This design was run with a modified .lib file in place of the original IHP SG13G2 PDK's. Gate delays, capacitances and power were changed (see the excerpt below), so these are not the results of the original IHP SG13G2. The PDK's .lef, .gds and wire RC files are unchanged.

`src/rtl/vga_update_arbiter.sv`:
```
// -----------------------------------------------------------------------------
// vga_update_arbiter
//
// Purpose:
//   Serialises tile-map writes from two requesters (0 = game logic,
//   1 = cursor) into a single tile-RAM write port. Writes are allowed only
//   while the VGA generator is in vertical blanking, so the renderer never
//   reads a tile that is being rewritten mid-frame. Contention is resolved
//   round-robin. The block also emits a one-cycle frame_tick at every
//   blanking entry and keeps an 8-bit wrapping count of those ticks.
//
// Ports:
//   clk          in   pixel clock (25 MHz)
//   reset        in   asynchronous, active-high reset
//   linha        in   current line index from the sync generator
//   coluna       in   current column index (monitored only, no effect)
//   req0/req1    in   write requests; addr/data held stable while high
//   addr0/addr1  in   tile address of each requester
//   data0/data1  in   tile code of each requester
//   gnt0/gnt1    out  one-cycle grant pulse (registered)
//   wr_en        out  tile-RAM write strobe (registered)
//   wr_addr      out  tile-RAM write address, holds last written value
//   wr_data      out  tile-RAM write data, holds last written value
//   frame_tick   out  one-cycle pulse on vertical-blanking entry
//   frame_count  out  number of blanking entries since reset, wraps 255->0
// -----------------------------------------------------------------------------
module vga_update_arbiter #(
  parameter int LINHASATIVAS = 480,
  parameter int TOTALLINHAS  = 524,
  parameter int ADDR_W       = 7,
  parameter int DATA_W       = 4
) (
  input  logic              clk,
  input  logic              reset,
  input  logic [9:0]        linha,
  input  logic [9:0]        coluna,
  input  logic              req0,
  input  logic              req1,
  input  logic [ADDR_W-1:0] addr0,
  input  logic [ADDR_W-1:0] addr1,
  input  logic [DATA_W-1:0] data0,
  input  logic [DATA_W-1:0] data1,
  output logic              gnt0,
  output logic              gnt1,
  output logic              wr_en,
  output logic [ADDR_W-1:0] wr_addr,
  output logic [DATA_W-1:0] wr_data,
  output logic              frame_tick,
  output logic [7:0]        frame_count
);

  typedef enum logic [1:0] {
    ST_ACTIVE = 2'd0,
    ST_BLANK  = 2'd1,
    ST_GRANT  = 2'd2
  } state_t;

  // First blanking line and last line of the frame (guard line).
  localparam logic [9:0] L_FIRST_BLANK = 10'(LINHASATIVAS);
  localparam logic [9:0] L_GUARD       = 10'(TOTALLINHAS - 1);

  // Round-robin pick: a lone requester wins; on a tie the requester that was
  // not granted last wins. Returns the winning requester index.
  function automatic logic pick_winner(input logic a_req0,
                                       input logic a_req1,
                                       input logic a_last);
    logic v_win;
    if (a_req0 && a_req1) begin
      v_win = ~a_last;
    end else if (a_req1) begin
      v_win = 1'b1;
    end else begin
      v_win = 1'b0;
    end
    return v_win;
  endfunction

  state_t              r_state;
  state_t              w_state_nxt;

  logic                r_gnt0;
  logic                r_gnt1;
  logic                r_wr_en;
  logic [ADDR_W-1:0]   r_wr_addr;
  logic [DATA_W-1:0]   r_wr_data;
  logic                r_frame_tick;
  logic [7:0]          r_frame_count;
  logic                r_last;       // index of the requester granted last

  logic                w_gnt0_nxt;
  logic                w_gnt1_nxt;
  logic                w_wr_en_nxt;
  logic [ADDR_W-1:0]   w_wr_addr_nxt;
  logic [DATA_W-1:0]   w_wr_data_nxt;
  logic                w_frame_tick_nxt;
  logic [7:0]          w_frame_count_nxt;
  logic                w_last_nxt;

  logic                w_blank_entry;
  logic                w_guard_line;
  logic                w_active_line;
  logic                w_any_req;
  logic                w_winner;
  logic                w_unused_coluna;

  assign w_blank_entry   = (linha == L_FIRST_BLANK);
  assign w_guard_line    = (linha == L_GUARD);
  assign w_active_line   = (linha < L_FIRST_BLANK);
  assign w_any_req       = req0 | req1;
  assign w_winner        = pick_winner(req0, req1, r_last);

  // The column index is observed but does not influence arbitration.
  assign w_unused_coluna = ^coluna;

  // State register.
  always_ff @(posedge clk or posedge reset) begin
    if (reset) begin
      r_state <= ST_ACTIVE;
    end else begin
      r_state <= w_state_nxt;
    end
  end

  // Next-state logic. Leaving BLANK/GRANT also happens if the line index is
  // back in the visible range, so a generator restart during blanking can
  // never let a write land on an active line.
  always_comb begin
    w_state_nxt = r_state;
    case (r_state)
      ST_ACTIVE: begin
        if (w_blank_entry) begin
          w_state_nxt = ST_BLANK;
        end else begin
          w_state_nxt = ST_ACTIVE;
        end
      end
      ST_BLANK: begin
        if (w_guard_line || w_active_line) begin
          w_state_nxt = ST_ACTIVE;
        end else if (w_any_req) begin
          w_state_nxt = ST_GRANT;
        end else begin
          w_state_nxt = ST_BLANK;
        end
      end
      ST_GRANT: begin
        if (w_guard_line || w_active_line) begin
          w_state_nxt = ST_ACTIVE;
        end else begin
          w_state_nxt = ST_BLANK;
        end
      end
      default: begin
        w_state_nxt = ST_ACTIVE;
      end
    endcase
  end

  // Output logic: next values of the registered outputs. Grant outputs are
  // prepared on the BLANK->GRANT transition so they are visible exactly
  // during the GRANT cycle; address/data are captured at that same edge.
  always_comb begin
    w_gnt0_nxt        = 1'b0;
    w_gnt1_nxt        = 1'b0;
    w_wr_en_nxt       = 1'b0;
    w_wr_addr_nxt     = r_wr_addr;
    w_wr_data_nxt     = r_wr_data;
    w_last_nxt        = r_last;
    w_frame_tick_nxt  = 1'b0;
    w_frame_count_nxt = r_frame_count;

    if ((r_state == ST_BLANK) && (w_state_nxt == ST_GRANT)) begin
      w_wr_en_nxt = 1'b1;
      w_last_nxt  = w_winner;
      if (w_winner) begin
        w_gnt1_nxt    = 1'b1;
        w_wr_addr_nxt = addr1;
        w_wr_data_nxt = data1;
      end else begin
        w_gnt0_nxt    = 1'b1;
        w_wr_addr_nxt = addr0;
        w_wr_data_nxt = data0;
      end
    end else begin
      w_wr_en_nxt = 1'b0;
    end

    if ((r_state == ST_ACTIVE) && (w_state_nxt == ST_BLANK)) begin
      w_frame_tick_nxt  = 1'b1;
      w_frame_count_nxt = r_frame_count + 8'd1;
    end else begin
      w_frame_tick_nxt  = 1'b0;
    end
  end

  // Output and pointer registers. Reset leaves the pointer at "last granted
  // 1" so requester 0 wins the first tie.
  always_ff @(posedge clk or posedge reset) begin
    if (reset) begin
      r_gnt0        <= 1'b0;
      r_gnt1        <= 1'b0;
      r_wr_en       <= 1'b0;
      r_wr_addr     <= {ADDR_W{1'b0}};
      r_wr_data     <= {DATA_W{1'b0}};
      r_frame_tick  <= 1'b0;
      r_frame_count <= 8'd0;
      r_last        <= 1'b1;
    end else begin
      r_gnt0        <= w_gnt0_nxt;
      r_gnt1        <= w_gnt1_nxt;
      r_wr_en       <= w_wr_en_nxt;
      r_wr_addr     <= w_wr_addr_nxt;
      r_wr_data     <= w_wr_data_nxt;
      r_frame_tick  <= w_frame_tick_nxt;
      r_frame_count <= w_frame_count_nxt;
      r_last        <= w_last_nxt;
    end
  end

  assign gnt0        = r_gnt0;
  assign gnt1        = r_gnt1;
  assign wr_en       = r_wr_en;
  assign wr_addr     = r_wr_addr;
  assign wr_data     = r_wr_data;
  assign frame_tick  = r_frame_tick;
  assign frame_count = r_frame_count;

endmodule

```
`config.mk`:
```
export PLATFORM = ihp-sg13g2
export DESIGN_NAME = vga_update_arbiter
export DESIGN_NICKNAME = d
export VERILOG_FILES = /design/src/rtl/vga_update_arbiter.sv
export SDC_FILE = /design/constraint.sdc
export NUM_CORES = 1
export LEC_CHECK = 0
export ABC_AREA = 1
export BUFFER_PORTS_ARGS = -buffer_cell sg13g2_buf_2
export CAP_MARGIN = 20
export CORE_MARGIN = 20
export CORE_UTILIZATION = 25
export CTS_BUF_LIST = sg13g2_buf_8
export DETAILED_ROUTE_END_ITERATION = 8
export GPL_ROUTABILITY_DRIVEN = 0
export GPL_TIMING_DRIVEN = 0
export LIB_FILES = /design/modified/sg13g2_stdcell_typ_1p20V_25C.lib
export PLACE_DENSITY = 0.49
export SYNTH_ARGS = -nofsm -noshare
export SYNTH_HDL_FRONTEND = slang
export SYNTH_SLANG_ARGS = --single-unit
export TNS_END_PERCENT = 5
```
`constraint.sdc`:
```
create_clock -name clk -period 0.85 [get_ports clk]
set_input_delay 0.0425 -clock clk [delete_from_list [all_inputs] [get_ports clk]]
set_output_delay 0.0425 -clock clk [all_outputs]
set_load 0.005 [all_outputs]
```
`ihp-sg13g2_excerpts/config.mk`:
```
# Some lines of ihp-sg13g2/config.mk
# The design's config.mk overrides what is set with ?=.
export DONT_USE_CELLS += \
sg13g2_lgcp_1 \
sg13g2_sighold \
sg13g2_slgcp_1 \
sg13g2_dfrbp_2
export IO_PLACER_V ?= Metal2
export IO_PLACER_H ?= Metal3
export CORE_MARGIN ?= 17.5
export PLACE_DENSITY ?= 0.65
export MIN_ROUTING_LAYER    ?= Metal2
export MAX_ROUTING_LAYER    ?= Metal5
```
`ihp-sg13g2_excerpts/tech.lef`:
```
# Some lines of ihp-sg13g2/lef/sg13g2_tech.lef
LAYER Metal2
  TYPE ROUTING ;
  DIRECTION VERTICAL ;
  PITCH 0.48 ;
  WIDTH 0.20 ;
END Metal2
LAYER Metal3
  TYPE ROUTING ;
  DIRECTION HORIZONTAL ;
  PITCH 0.42 ;
  WIDTH 0.20 ;
END Metal3
LAYER Metal4
  TYPE ROUTING ;
  DIRECTION VERTICAL ;
  PITCH 0.48 ;
  WIDTH 0.20 ;
END Metal4
LAYER Metal5
  TYPE ROUTING ;
  DIRECTION HORIZONTAL ;
  PITCH 0.42 ;
  WIDTH 0.20 ;
END Metal5
# Some lines of ihp-sg13g2/lef/sg13g2_stdcell.lef
SITE CoreSite
  CLASS CORE ;
  SIZE 0.48 BY 3.78 ;
END CoreSite
```
`ihp-sg13g2_excerpts/setRC.tcl`:
```
# Some lines of ihp-sg13g2/setRC.tcl
# Resistance in kohm and capacitance in pF, per um of wire. Final timing uses extracted values instead.
set_layer_rc -layer Metal2 -resistance 2.53519E-03 -capacitance 1.69121E-04
set_layer_rc -layer Metal3 -resistance 1.54329E-03 -capacitance 1.82832E-04
set_layer_rc -layer Metal4 -resistance 6.31424E-04 -capacitance 1.66454E-04
set_layer_rc -layer Metal5 -resistance 6.84051E-04 -capacitance 8.57431E-05
set_wire_rc -signal -resistance 2.07259E-03 -capacitance 1.73072E-04
set_wire_rc -clock -resistance 2.48603E-03 -capacitance 1.44812E-04
```
`ihp-sg13g2_excerpts/modified/cells.lib`:
```
/* modified .lib (not the original values) */
/* An excerpt, not the whole library; the values are the modified ones that the flow read. It holds,
   for a selection of cell families, the type with the most total area after synthesis of run 1.
   Some cells of the worst setup path after layout of run 1 are included. Delay tables are given for
   some arcs of that path, cut to the rows and columns near its slews and loads. Of an arc's
   conditions, only those that set its delay on the path are kept. The other tables are samples, cut
   to their first index points. Everything else is left out. */
/* /design/modified/sg13g2_stdcell_typ_1p20V_25C.lib (modified) */
library (sg13g2_stdcell_typ_1p20V_25C) {
  delay_model : table_lookup;
  capacitive_load_unit (1,pf);
  leakage_power_unit : "1pW";
  time_unit : "1ns";
  voltage_unit : "1V";
  nom_voltage : 1.2;
  power_lut_template (POWER_7x7ds1) {
    variable_1 : input_transition_time;
    variable_2 : total_output_net_capacitance;
  }
  lu_table_template (TIMING_DELAY_7x7ds1) {
    variable_1 : input_net_transition;
    variable_2 : total_output_net_capacitance;
  }
  power_lut_template (passive_POWER_7x1ds1) {
    variable_1 : input_transition_time;
  }
  cell (sg13g2_buf_4) {
    area : 14.5152;
    cell_leakage_power : 256.389;
    pin (X) {
      direction : "output";
      function : "A";
    }
    pin (A) {
      direction : "input";
      capacitance : 0.00251746;
      rise_capacitance : 0.00262426;
      fall_capacitance : 0.00241067;
    }
  }
  cell (sg13g2_buf_8) {
    area : 23.5872;
    pin (X) {
      direction : "output";
      function : "A";
      timing () {
        related_pin : "A";
        timing_sense : positive_unate;
        timing_type : combinational;
        cell_fall (TIMING_DELAY_7x7ds1) {
          index_1 ("0.0186, 0.0966");
          index_2 ("0.001, 0.1872, 0.312");
          values ( \
            "0.0586279, 0.119583, 0.152801", \
            "0.0931841, 0.155264, 0.188538" \
          );
        }
      }
    }
    pin (A) {
      direction : "input";
      capacitance : 0.00582473;
      rise_capacitance : 0.00592202;
      fall_capacitance : 0.00572745;
    }
  }
  cell (sg13g2_dfrbpq_1) {
    area : 48.9888;
    cell_leakage_power : 357.361;
    pin (Q) {
      direction : "output";
      function : "IQ";
      timing () {
        related_pin : "CLK";
        timing_sense : non_unate;
        timing_type : rising_edge;
        cell_fall (TIMING_DELAY_7x7ds1) {
          index_1 ("0.0186, 0.0966");
          index_2 ("0.001, 0.0234, 0.039");
          values ( \
            "0.191313, 0.259306, 0.302226", \
            "0.237949, 0.306098, 0.349188" \
          );
        }
      }
    }
    pin (CLK) {
      direction : "input";
      capacitance : 0.00282507;
      rise_capacitance : 0.00302874;
      fall_capacitance : 0.00258746;
      internal_power () {
        rise_power (passive_POWER_7x1ds1) {
          index_1 ("0.0186, 0.0966, 0.174");
          values ( \
            "0.0124829, 0.0120464, 0.0120762" \
          );
        }
      }
    }
    pin (D) {
      direction : "input";
      capacitance : 0.00144801;
      rise_capacitance : 0.00143772;
      fall_capacitance : 0.00145831;
    }
    pin (RESET_B) {
      direction : "input";
      capacitance : 0.00518839;
      rise_capacitance : 0.00519852;
      fall_capacitance : 0.00517995;
    }
    ff (IQ,IQN) {
      clear : "RESET_B'";
      clocked_on : "CLK";
      next_state : "D";
    }
  }
  cell (sg13g2_inv_1) {
    area : 5.4432;
    cell_leakage_power : 69.3035;
    pin (Y) {
      direction : "output";
      function : "!(A)";
      internal_power () {
        related_pin : "A";
        rise_power (POWER_7x7ds1) {
          index_1 ("0.0186, 0.0966");
          index_2 ("0.001, 0.0234, 0.039");
          values ( \
            "0.00150319, 0.001933, 0.00192709", \
            "0.00150274, 0.00169374, 0.00176963" \
          );
        }
      }
    }
    pin (A) {
      direction : "input";
      capacitance : 0.00243733;
      rise_capacitance : 0.00248132;
      fall_capacitance : 0.00239335;
    }
  }
  cell (sg13g2_inv_2) {
    area : 7.2576;
    pin (Y) {
      direction : "output";
      function : "!(A)";
      timing () {
        related_pin : "A";
        timing_sense : negative_unate;
        timing_type : combinational;
        cell_rise (TIMING_DELAY_7x7ds1) {
          index_1 ("0.0186, 0.0966, 0.174");
          index_2 ("0.001, 0.0468");
          values ( \
            "0.01967, 0.0927323", \
            "0.0370299, 0.139388", \
            "0.0454592, 0.176116" \
          );
        }
      }
    }
    pin (A) {
      direction : "input";
      capacitance : 0.00482365;
      rise_capacitance : 0.00490994;
      fall_capacitance : 0.00473735;
    }
  }
  cell (sg13g2_nand2_1) {
    area : 7.2576;
    cell_leakage_power : 64.9965;
    pin (Y) {
      direction : "output";
      function : "!(A*B)";
      internal_power () {
        related_pin : "B";
        rise_power (POWER_7x7ds1) {
          index_1 ("0.0186, 0.0966");
          index_2 ("0.001, 0.0234");
          values ( \
            "0.00122762, 0.00132047", \
            "0.00113161, 0.0012348" \
          );
        }
      }
    }
    pin (A) {
      direction : "input";
      capacitance : 0.00227988;
      rise_capacitance : 0.00231284;
      fall_capacitance : 0.00224693;
    }
    pin (B) {
      direction : "input";
      capacitance : 0.00235271;
      rise_capacitance : 0.00244586;
      fall_capacitance : 0.00225956;
    }
  }
  cell (sg13g2_nand2b_1) {
    area : 9.072;
    pin (Y) {
      direction : "output";
      function : "!(!A_N*B)";
      timing () {
        related_pin : "B";
        timing_sense : negative_unate;
        timing_type : combinational;
        cell_fall (TIMING_DELAY_7x7ds1) {
          index_1 ("0.0186, 0.0966");
          index_2 ("0.001, 0.0234, 0.039");
          values ( \
            "0.0359626, 0.125881, 0.186639", \
            "0.0581106, 0.159568, 0.221205" \
          );
        }
      }
    }
    pin (A_N) {
      direction : "input";
      capacitance : 0.00177132;
      rise_capacitance : 0.00179496;
      fall_capacitance : 0.00174769;
    }
    pin (B) {
      direction : "input";
      capacitance : 0.00239004;
      rise_capacitance : 0.00248353;
      fall_capacitance : 0.00229656;
    }
  }
  cell (sg13g2_nor2_1) {
    area : 7.2576;
    cell_leakage_power : 53.9003;
    pin (Y) {
      direction : "output";
      function : "!(A+B)";
    }
    pin (A) {
      direction : "input";
      capacitance : 0.00258458;
      rise_capacitance : 0.00256035;
      fall_capacitance : 0.0026088;
    }
    pin (B) {
      direction : "input";
      capacitance : 0.0024812;
      rise_capacitance : 0.00254385;
      fall_capacitance : 0.00241854;
    }
  }
  cell (sg13g2_nor3_2) {
    area : 16.3296;
    pin (Y) {
      direction : "output";
      function : "!(A+B+C)";
      timing () {
        related_pin : "B";
        timing_sense : negative_unate;
        timing_type : combinational;
        cell_rise (TIMING_DELAY_7x7ds1) {
          index_1 ("0.0186, 0.0966");
          index_2 ("0.001, 0.0468");
          values ( \
            "0.0834598, 0.34752", \
            "0.115124, 0.38505" \
          );
        }
      }
    }
    pin (A) {
      direction : "input";
      capacitance : 0.00489574;
      rise_capacitance : 0.00483982;
      fall_capacitance : 0.00495165;
    }
    pin (B) {
      direction : "input";
      capacitance : 0.00488903;
      rise_capacitance : 0.00488763;
      fall_capacitance : 0.00489042;
    }
    pin (C) {
      direction : "input";
      capacitance : 0.00473607;
      rise_capacitance : 0.00488168;
      fall_capacitance : 0.00459046;
    }
  }
  cell (sg13g2_o21ai_1) {
    area : 9.072;
    cell_leakage_power : 111.443;
    pin (Y) {
      direction : "output";
      function : "!((A1+A2)*B1)";
      timing () {
        related_pin : "A1";
        timing_sense : negative_unate;
        timing_type : combinational;
        cell_rise (TIMING_DELAY_7x7ds1) {
          index_1 ("0.0186, 0.0966");
          index_2 ("0.001, 0.0234, 0.039");
          values ( \
            "0.0909044, 0.304133, 0.450138", \
            "0.129674, 0.348204, 0.494594" \
          );
        }
      }
    }
    pin (A1) {
      direction : "input";
      capacitance : 0.00276467;
      rise_capacitance : 0.00284063;
      fall_capacitance : 0.00268871;
    }
    pin (A2) {
      direction : "input";
      capacitance : 0.00273929;
      rise_capacitance : 0.00289258;
      fall_capacitance : 0.002586;
    }
    pin (B1) {
      direction : "input";
      capacitance : 0.0026319;
      rise_capacitance : 0.00270569;
      fall_capacitance : 0.0025581;
    }
  }
  cell (sg13g2_or2_1) {
    area : 9.072;
    cell_leakage_power : 101.108;
    pin (X) {
      direction : "output";
      function : "(A+B)";
      timing () {
        related_pin : "A";
        timing_sense : positive_unate;
        timing_type : combinational;
        cell_rise (TIMING_DELAY_7x7ds1) {
          index_1 ("0.0186, 0.0966");
          index_2 ("0.001, 0.0234, 0.039");
          values ( \
            "0.079477, 0.172501, 0.233741", \
            "0.131878, 0.225639, 0.286955" \
          );
        }
      }
    }
    pin (A) {
      direction : "input";
      capacitance : 0.00234531;
      rise_capacitance : 0.00233634;
      fall_capacitance : 0.00235428;
    }
    pin (B) {
      direction : "input";
      capacitance : 0.00218226;
      rise_capacitance : 0.00223151;
      fall_capacitance : 0.00213301;
    }
  }
  cell (sg13g2_xnor2_1) {
    area : 14.5152;
    cell_leakage_power : 171.395;
    pin (Y) {
      direction : "output";
      function : "!(A^B)";
      timing () {
        related_pin : "B";
        timing_sense : positive_unate;
        timing_type : combinational;
        when : "A";
        cell_fall (TIMING_DELAY_7x7ds1) {
          index_1 ("0.0186, 0.0966");
          index_2 ("0.001, 0.0234");
          values ( \
            "0.0971189, 0.220307", \
            "0.140343, 0.266788" \
          );
        }
      }
    }
    pin (A) {
      direction : "input";
      capacitance : 0.00505961;
      rise_capacitance : 0.00508948;
      fall_capacitance : 0.00502974;
    }
    pin (B) {
      direction : "input";
      capacitance : 0.00457948;
      rise_capacitance : 0.00459865;
      fall_capacitance : 0.00456031;
    }
  }
}
```
(results with the modified .lib)
* Yosys cells after proc, flatten, opt, wreduce, memory -nomap -nowiden
Cells that the tools add are included.
** Operators by class
- Mux-type cells :: 15
- Bitwise operators :: 2
- Eq/ne operators :: 6
- $add $sub $neg :: 1
- Reduce and logical (&&, ||, !) cells :: 5
- $lt $le $gt $ge :: 1
** Operators with widths (count)
- == test 10 bit, second input constant :: 1
- == test 10 x 9 -> 1 bit, second input constant :: 1
- < comparator 10 x 9 -> 1 bit, second input constant :: 1
- 2-to-1 mux 1 bit :: 10
- adder 8 x 1 -> 8 bit, second input constant :: 1
- 2-to-1 mux 7 bit :: 1
- case mux 2 bit (3 select lines) :: 1
- == test 2 x 1 -> 1 bit, second input constant :: 2
- == test 2 bit, second input constant :: 2
- 2-to-1 mux 2 bit :: 2
- 2-to-1 mux 4 bit :: 1
- logical AND 1 bit :: 3
- zero test 2 bit :: 1
- logical OR 1 bit :: 1
- inverter 1 bit :: 1
- bitwise OR 1 bit :: 1
** Word-level totals
- Word-level logic and storage cells :: 39
- Output and inout port bits :: 23
- Bits of input ports :: 46
- Register bits :: 26

* Longest topological paths before layout
Gate-level depths: netlist of run 1.
- Depth after elaboration :: 7
- Gate-level depth with buffers :: 9
- Depth with buffers taken out :: 8

* Worst setup path before layout of run 1
No wires, ideal clock.
- Kind :: reg2reg
- Start :: register r_frame_count[0] (netlist: frame_count[0])
- End :: register r_frame_count[7] (netlist: frame_count[7])
- Path buffers :: 0
- Library setup time :: 0.144 ns
- Setup slack :: -0.035 ns
- Required time :: 0.706 ns
- Period minus slack after synthesis :: 0.885 ns
- Data arrival time :: 0.741 ns
- Stages on the path, launching flop included :: 9
- Path through :: dfrbpq_1 > nand3_1 > nor2_1 > nand3_1 > inv_1 > nand2b_1 > nand2_1 > nand2_1 > nand2_1
** On the way
- Word-level cells in the longest chain between the ends :: 1
** Ends and longest elaborated chain
- start, declared :: line 87 : logic [7:0] r_frame_count;
- start signal, assigned :: line 215 : r_frame_count <= w_frame_count_nxt;
- adder 8 x 1 -> 8 bit :: line 190 : w_frame_count_nxt = r_frame_count + 8'd1;
Every way passes these cells.
A chain may end at the register's enable or synchronous reset.

* Worst setup path in the final report of run 1
- Start :: register r_state[0]
- End :: register r_frame_count[0] (netlist: frame_count[0])
** On the way
- Word-level cells in the longest chain between the ends :: 4
- Elaborated cells on any way between the ends :: 6
- Classes of those cells :: 3 x eq/ne; 1 x mux; 2 x reduce/logical
** Ends and longest elaborated chain
- start, declared :: line 78 : state_t r_state;
- start signal, assigned :: line 120 : r_state <= w_state_nxt;
- == test 2 bit (tied with other cells) :: line 129 : case (r_state)
- case mux 2 bit (3 select lines) :: line 129
- == test 2 x 1 -> 1 bit :: line 188 : if ((r_state == ST_ACTIVE) && (w_state_nxt == ST_BLANK)) begin
- logical AND 1 bit (*) :: line 188
Mark *: on every way between the ends. The rest lies on a longest branch, timed or not.

* Use of the excerpt's cells after synthesis of run 1
** Cells by type
- dfrbpq_1 :: count 25, area 1224.7 um2
- nand2_1 :: count 89, area 645.9 um2
- inv_1 :: count 15, area 81.6 um2
- xnor2_1 :: count 4, area 58.1 um2
- nand2b_1 :: count 5, area 45.4 um2
- buf_4 :: count 3, area 43.5 um2
- nor2_1 :: count 3, area 21.8 um2
- o21ai_1 :: count 2, area 18.1 um2
- or2_1 :: count 1, area 9.1 um2
- inv_2 :: count 1, area 7.3 um2
- other types (12) :: count 33, area 330.2 um2
- all cells :: count 181, area 2485.7 um2

* Slew, load and delay along the final worst setup path of run 1
Extracted parasitics: loads include the wires, and delays are computed at the effective capacitance, not at the whole load.
** Start of the path
- Kind :: reg2reg
- Clock arrival at the launching flip-flop :: 0.1228 ns
** Arcs
- dfrbpq_1 :: arc CLK->Q, transitions rise->fall, wire delay to the input 0.0000 ns, input slew 0.0266 ns, load capacitance 0.0086 pF, cell delay 0.2193 ns, arrival at the output 0.3422 ns
- inv_2 :: arc A->Y, transitions fall->rise, wire delay to the input 0.0001 ns, input slew 0.0439 ns, load capacitance 0.0076 pF, cell delay 0.0372 ns, arrival at the output 0.3794 ns
- nand3b_1 :: arc C->Y, transitions rise->fall, wire delay to the input 0.0000 ns, input slew 0.0294 ns, load capacitance 0.0059 pF, cell delay 0.0888 ns, arrival at the output 0.4683 ns
- nor3_2 :: arc B->Y, transitions fall->rise, wire delay to the input 0.0000 ns, input slew 0.0703 ns, load capacitance 0.0039 pF, cell delay 0.1214 ns, arrival at the output 0.5897 ns
- nand2b_1 :: arc B->Y, transitions rise->fall, wire delay to the input 0.0000 ns, input slew 0.0843 ns, load capacitance 0.0040 pF, cell delay 0.0681 ns, arrival at the output 0.6579 ns
- buf_4 :: arc A->X, transitions fall->fall, wire delay to the input 0.0000 ns, input slew 0.0411 ns, load capacitance 0.0139 pF, cell delay 0.0765 ns, arrival at the output 0.7344 ns
- buf_8 :: arc A->X, transitions fall->fall, wire delay to the input 0.0001 ns, input slew 0.0241 ns, load capacitance 0.0514 pF, cell delay 0.0774 ns, arrival at the output 0.8119 ns
- xnor2_1 :: arc B->Y, transitions fall->fall, wire delay to the input 0.0006 ns, input slew 0.0312 ns, load capacitance 0.0022 pF, cell delay 0.1110 ns, arrival at the output 0.9236 ns
** End of the path
- Data arrival time :: 0.9236 ns
- Required time :: 0.8197 ns
- Setup slack :: -0.1038 ns

(results with the modified .lib)
==> flow_summary.yaml, run 1 <==
run_status:
  status: "finished with violations"
  violations: "negative setup slack"
routing:
  drt_first_iter_violations: 37
  ant_nets: 0
  via_per_inst: 4.77
  vias: 1273
  wl_um: 5830
  first_pass_iters: 4
  wl_per_cell_um: 21.8
  drc_errors: 0
power_and_ir_drop:
  leakage_nw: 369
  p_int_w: 0.00250
  pwr-share-seq_pct: 65.2
  ir_worst_vdd_mv: 10.8
  switching_share_pct: 13.3
  pwr-share-clk_pct: 26.2
  combPwrFrac_pct: 8.5
  pwr_density_cell_nw_per_um2: 811
  p_switching_w: 0.000383
timing:
  finalSetupViolations: 24
  drv_fanout: 0
  max_freq_mhz: 1050
  slew_headroom_pct: 91.1
  finalHoldViolCount: 0
  drv_slew: 0
  final.setup.tns_ns: -1.36
  layout_min_cycle_time_ns: 0.954
  timing.final.ws_setup_ns: -0.104
  worst_pin_slew_ns: 0.222
  clock_skew_ns: 0.00178
  post-route-period-util_pct: 112
  grt_setup_unrepaired: "yes"
floorplanning:
  rows: 25
  die_area_um2: 19500
  design.core.area_um2: 9390
  tap_cells: 0
  die_w_um: 140
  io_pins: 69
  dieHeight_um: 140
  initial_utilization_pct: 26.5
synth:
  synthFlopType: "dfrbpq_1"
  yosys-top-cells-count: "89 x nand2_1, 25 x dfrbpq_1, 19 x nand3_1, 15 x inv_1, 5 x nand2b_1"
  yosys_warnings: 1
  synth-simple-area-share_pct: 39.1
  synth_xor_xnor_area_share_pct: 4.09
  ys_seq_area_share_pct: 49.3
  syn_area_per_cell_um2: 13.7
  synth_top_area_cell: "dfrbpq_1"
  synth.area.top_cells: "dfrbpq_1 49%, nand2_1 26%, nand3_1 6.9%, inv_1 3.3%, xnor2_1 2.3%"
  syn_nets: 227
  synthesis.instances: 181
  synth_comb_area_leader: "simple AND/OR/NAND/NOR gates"
  synth.top_cell.area_share_pct: 49.3
  post_synth_instance_area_um2: 2490
  synth_mux_area_share_pct: 0
  synth_compound_gate_area_share_pct: 0.730
  synth.most_common_cell: "nand2_1"
  synth.distinct_cells: 22
  yosys_register_bits: 25
clocking:
  cts_tree: "done"
  h-tree-depth: 2
  cts.root.buffer_cell: "buf_8"
  path_clk_slew_ns: 0.03
  clock_latency_ns: 0.12
  cts_buffers: 5
  clock_sinks: 25
  clockBufferDepth: 2
layout:
  area_growth_syn_to_layout_pct: 43.1
  stdcell_count: 267
  fin_nets: 312
  layout-drive-gt1-share_pct: 37.8
  diodes: 0
global_route:
  grt.overflow.total: 0
  antenna_found_initial: 0
  grt_max_degree: 9
  grt_pass1_wl_um: 8730
  grt_util_all_layers_pct: 4.07
  grt_pass1_vias: 1413
critical_path:
  cp_data_required_time_ns: 0.82
  startpoint_type: "flop"
  cp_max_fo: 8
  endpoint_kind: "flop"
  cp.arrival_ns: 0.92
  crit_type: "flop to flop"
place:
  dp_hpwl_um: 4690
  dpl.cell_count: 250
  place_ws_ns: -0.329
  io_buffers: 58
run:
  cap_violations: 0
worst_hold_path:
  hp-class: "primary input to flop"
[final timing paths]
path | depth (start not counted) | slack (ns) | to | start
setup reg to reg | 7 | -0.10 | frame_count[0] | r_state[0]
setup / recovery | 7 | -0.10 | frame_count[0] | r_state[0]
hold reg to reg | 2 | 0.33 | wr_data[1] | wr_data[1]
min in group asynchronous | 4 | 0.38 | wr_data[2] | reset
max in group asynchronous | 4 | 0.33 | frame_count[4] | reset
hold / removal | 5 | 0.14 | wr_data[2] | data1[2]
[stage by stage]
| stage | hold slack, ns | utilization, % | total power, W | area [µm²] |
|---|---|---|---|---|
| after floorplan | 0.215 | - | 0.00197 | 2490 |
| after global placement | 0.286 | 32.1 | 0.00209 | 3020 |
| after detailed placement | 0.290 | 33.0 | 0.00210 | 3100 |
| after CTS | 0.152 | 35.9 | 0.00290 | 3370 |
| after global routing | 0.156 | 37.9 | 0.00298 | 3560 |
| final | 0.142 | 37.9 | 0.00289 | 3560 |
[area by class of cell]
cell class,instances,area [µm²]
Fill cell,641,5830
Inverter,17,125
Multi-Input combinational cell,133,1140
Buffer,6,107
Timing Repair Buffer,78,824
Clock buffer,5,118
Sequential cell,25,1230
Clock inverter,3,16.3
[state kept, by name, summed over array words and instances (netlist names)]
register	cells
gnt0	1
wr_data	4
wr_addr	7
frame_count	8
r_state	2
frame_tick	1
r_last	1
gnt1	1
[power by group through the flow]
stage	Sequential, W	Combinational (W)	Clock, W
5_1_grt	0.00188	0.000280	0.000817
6_report	0.00188	0.000246	0.000758
2_1_floorplan	0.00190	0.0000756	0
4_1_cts	0.00188	0.000232	0.000783
3_5_place_dp	0.00190	0.000208	0
3_3_place_gp	0.00190	0.000194	0
[placed cells by master (no fill, tap or decap)]
cell / instances
xor2_1: 3
nand3b_1: 1
xnor2_1: 4
inv_1: 12
or2_1: 1
nand2_2: 11
nor3_2: 1
dfrbpq_2: 2
nor2_1: 2
nor2_2: 2
buf_1: 13
nand2_1: 79
buf_16: 3
dfrbpq_1: 23
nand2b_1: 5
buf_4: 2
nor2b_1: 1
inv_2: 5
nand4_1: 1
buf_8: 10
o21ai_1: 2
inv_8: 1
nand3_1: 19
buf_2: 61
nand2b_2: 1
inv_4: 2
[logic make-up (layout without fill, tap and decap cells)]
group | count (synthesis) | count (layout)
and+or+nand+nor | 124 | 124
DFF | 25 | 25
buffers and inverters | 23 | 109
xor gates and xnor gates | 7 | 7
AOI/OAI and AO/OA | 2 | 2
[per-layer routing]
layer	wire [µm]	track usage [%]	vias to the layer above
Metal2	3270	10.2	523
Metal5	0	0	-
Metal4	10	0	0
Metal3	2540	6.50	4
Metal1	-	-	746
[worst max-delay path, cell delays in order, from the launching register on]
cell      delay [ns]
dfrbpq_1        0.22
inv_2           0.04
nand3b_1        0.09
nor3_2          0.12
nand2b_1        0.07
buf_4           0.08
buf_8           0.08
xnor2_1         0.11
[timing repair]
action                                  in CTS  in global routing
pin swaps                                    4                 10
endpoints found under the setup margin      25                 25
resized for setup                           21                 24
endpoints found under the hold margin        0                  0
setup buffers                                6                  3
hold buffers                                 0                  0
No activity file was read; power rests on OpenSTA's default activity.
==> inputs of run 2 (changes only) <==
- MAX_ROUTING_LAYER: default -> Metal4
- PLACE_DENSITY: 0.49 -> 0.47
- clock period: 0.85 -> 1.1 ns (I/O delays scaled with it)
(results with the modified .lib)
==> run 2 against run 1 <==
The run now ends clean. Worst hold slack better by 0.021 ns. Sequential share of layout area is 2.7 points higher. Clock power is 21% lower. Critical path depth stayed put. Wire length is 3.2% lower. Flip-flop and latch count stayed put. Die area stayed put. Worst setup slack better by 0.21 ns. Non-clock buffer count is 6 lower. First-iteration DRC count is 22% lower. Total power is 23% lower. Sequential power is 23% lower. Critical path type unchanged. Largest cell class unchanged.
==> flow_summary.yaml, run 2 (same netlist as run 1, synthesis figures left out) <==
global_route:
  grt_pass1_vias: 1406
  grt.overflow.total: 0
  grt_max_degree: 9
  grt_util_all_layers_pct: 5.63
  grt_pass1_wl_um: 8820
  antenna_found_initial: 0
place:
  placed_area_um2: 3080
  io_buffers: 58
  dp_hpwl_um: 4590
  dpl.cell_count: 249
timing:
  clock_skew_ns: 0.00144
  finalHoldViolCount: 0
  final.setup.tns_ns: 0
  worst_pin_slew_ns: 0.210
  max_freq_mhz: 1010
  finalSetupViolations: 0
  drv_slew: 0
  post-route-period-util_pct: 90.4
  layout_min_cycle_time_ns: 0.994
  slew_headroom_pct: 91.6
  drv_fanout: 0
  fin_hold_ws_ns: 0.163
critical_path:
  cp_common_cell: "buf_4"
  max_stage_delay_ns: 0.22
  crit_type: "flop to flop"
  cp_max_fo: 8
  slowest_stage: "dfrbpq_1"
  startpoint_type: "flop"
  crit_chain: "inv_1 -> nand3b_1 -> nor3_2 -> nand2b_1 -> buf_4 -> buf_4 -> xnor2_1"
  cp_data_required_time_ns: 1.07
  crit_buf_inv: 3
  crit_family: "simple AND/OR/NAND/NOR gates"
  cp.arrival_ns: 0.96
  endpoint_kind: "flop"
layout:
  diodes: 0
  largest_reg_flops: 8
  seq_area_um2: 1220
  multiInputGateArea_um2: 1100
  area_growth_syn_to_layout_pct: 32.3
  final_common_cell: "nand2_1"
  fin_nets: 306
  stdcell_count: 261
  fin_util_pct: 35.0
  layout-drive-gt1-share_pct: 31.4
  mostFrequentLayoutCells: "89 x nand2_1, 63 x buf_2, 25 x dfrbpq_1"
  final_area_um2: 3290
  fill_cells: 666
power_and_ir_drop:
  leakage_nw: 379
  ir_worst_vdd_mv: 5.75
  pwr_density_cell_nw_per_um2: 673
routing:
  drt_first_iter_violations: 29
  first_pass_iters: 3
  via_per_inst: 4.74
  wl_um: 5640
  wl_per_cell_um: 21.6
  vias: 1236
  drc_errors: 0
  ant_nets: 0
clocking:
  cts_buffers: 5
  cts_tree: "done"
  path_clk_slew_ns: 0.03
  clock_sinks: 25
  cts.root.buffer_cell: "buf_8"
  h-tree-depth: 2
  hold_buffers: 0
  clockBufferDepth: 2
  clock_latency_ns: 0.12
floorplanning:
  die_w_um: 140
  rows: 25
  initial_utilization_pct: 26.5
  design.core.area_um2: 9390
  io_pins: 69
  die_area_um2: 19500
  tap_cells: 0
  dieHeight_um: 140
worst_hold_path:
  hp-class: "primary input to flop"
run:
  cap_violations: 0
run_status:
  status: "finished, final reports clean"
==> run 2: area by class of cell <==
type,instances,area share [%]
flip-flops and latches,25,37.3
multi-input cells,133,33.6
repair buffers,72,19.9
clock buffers,5,3.59
inverters,17,3.09
plain buffers,6,2.10
clock inverters,3,0.497
==> run 2: layer usage <==
layer,routed length (µm),part of all wire [%],track usage (%)
Metal2,2930,52,9.57
Metal3,2710,48,6.92
Metal5,0,0,-
Metal4,0,0,0
==> run 2: per-stage QoR <==
stage	power (W)	setup slack, ns
5_1_grt	0.00228	-0.00646
3_5_place_dp	0.00162	-0.0794
4_1_cts	0.00222	0.0101
6_report	0.00221	0.106
3_3_place_gp	0.00162	-0.0347
2_1_floorplan	0.00152	0.215
==> run 2: final timing paths <==
kind                                       end  slack [ns]  depth (start not counted)        from
worst max-delay path            frame_count[0]        0.11                          7  r_state[1]
worst min-delay path                wr_data[2]        0.16                          5    data1[2]
worst max register to register  frame_count[0]        0.11                          7  r_state[1]
worst min register to register      wr_data[2]        0.33                          2  wr_data[2]
max in group asynchronous           wr_addr[4]        0.52                          4       reset
min in group asynchronous           wr_addr[0]        0.30                          3       reset
==> run 2: timing repair <==
action                                  CTS  global route
setup buffers                             2             2
endpoints found under the setup margin   11            19
pin swaps                                 2             0
resized for setup                         1            10
==> run 2: power breakdown <==
part	total [W]	internal, W	switching, W
Clock	0.000598	0.000381	0.000217
Combinational	0.000160	0.0000874	0.0000728
Sequential	0.00145	0.00144	0.0000112
==> run 2: tightest hold or removal path: stages <==
cell     delay, ns
buf_2         0.05
nand2_1       0.03
nand2_1       0.04
nand3_1       0.04
nand2_1       0.04
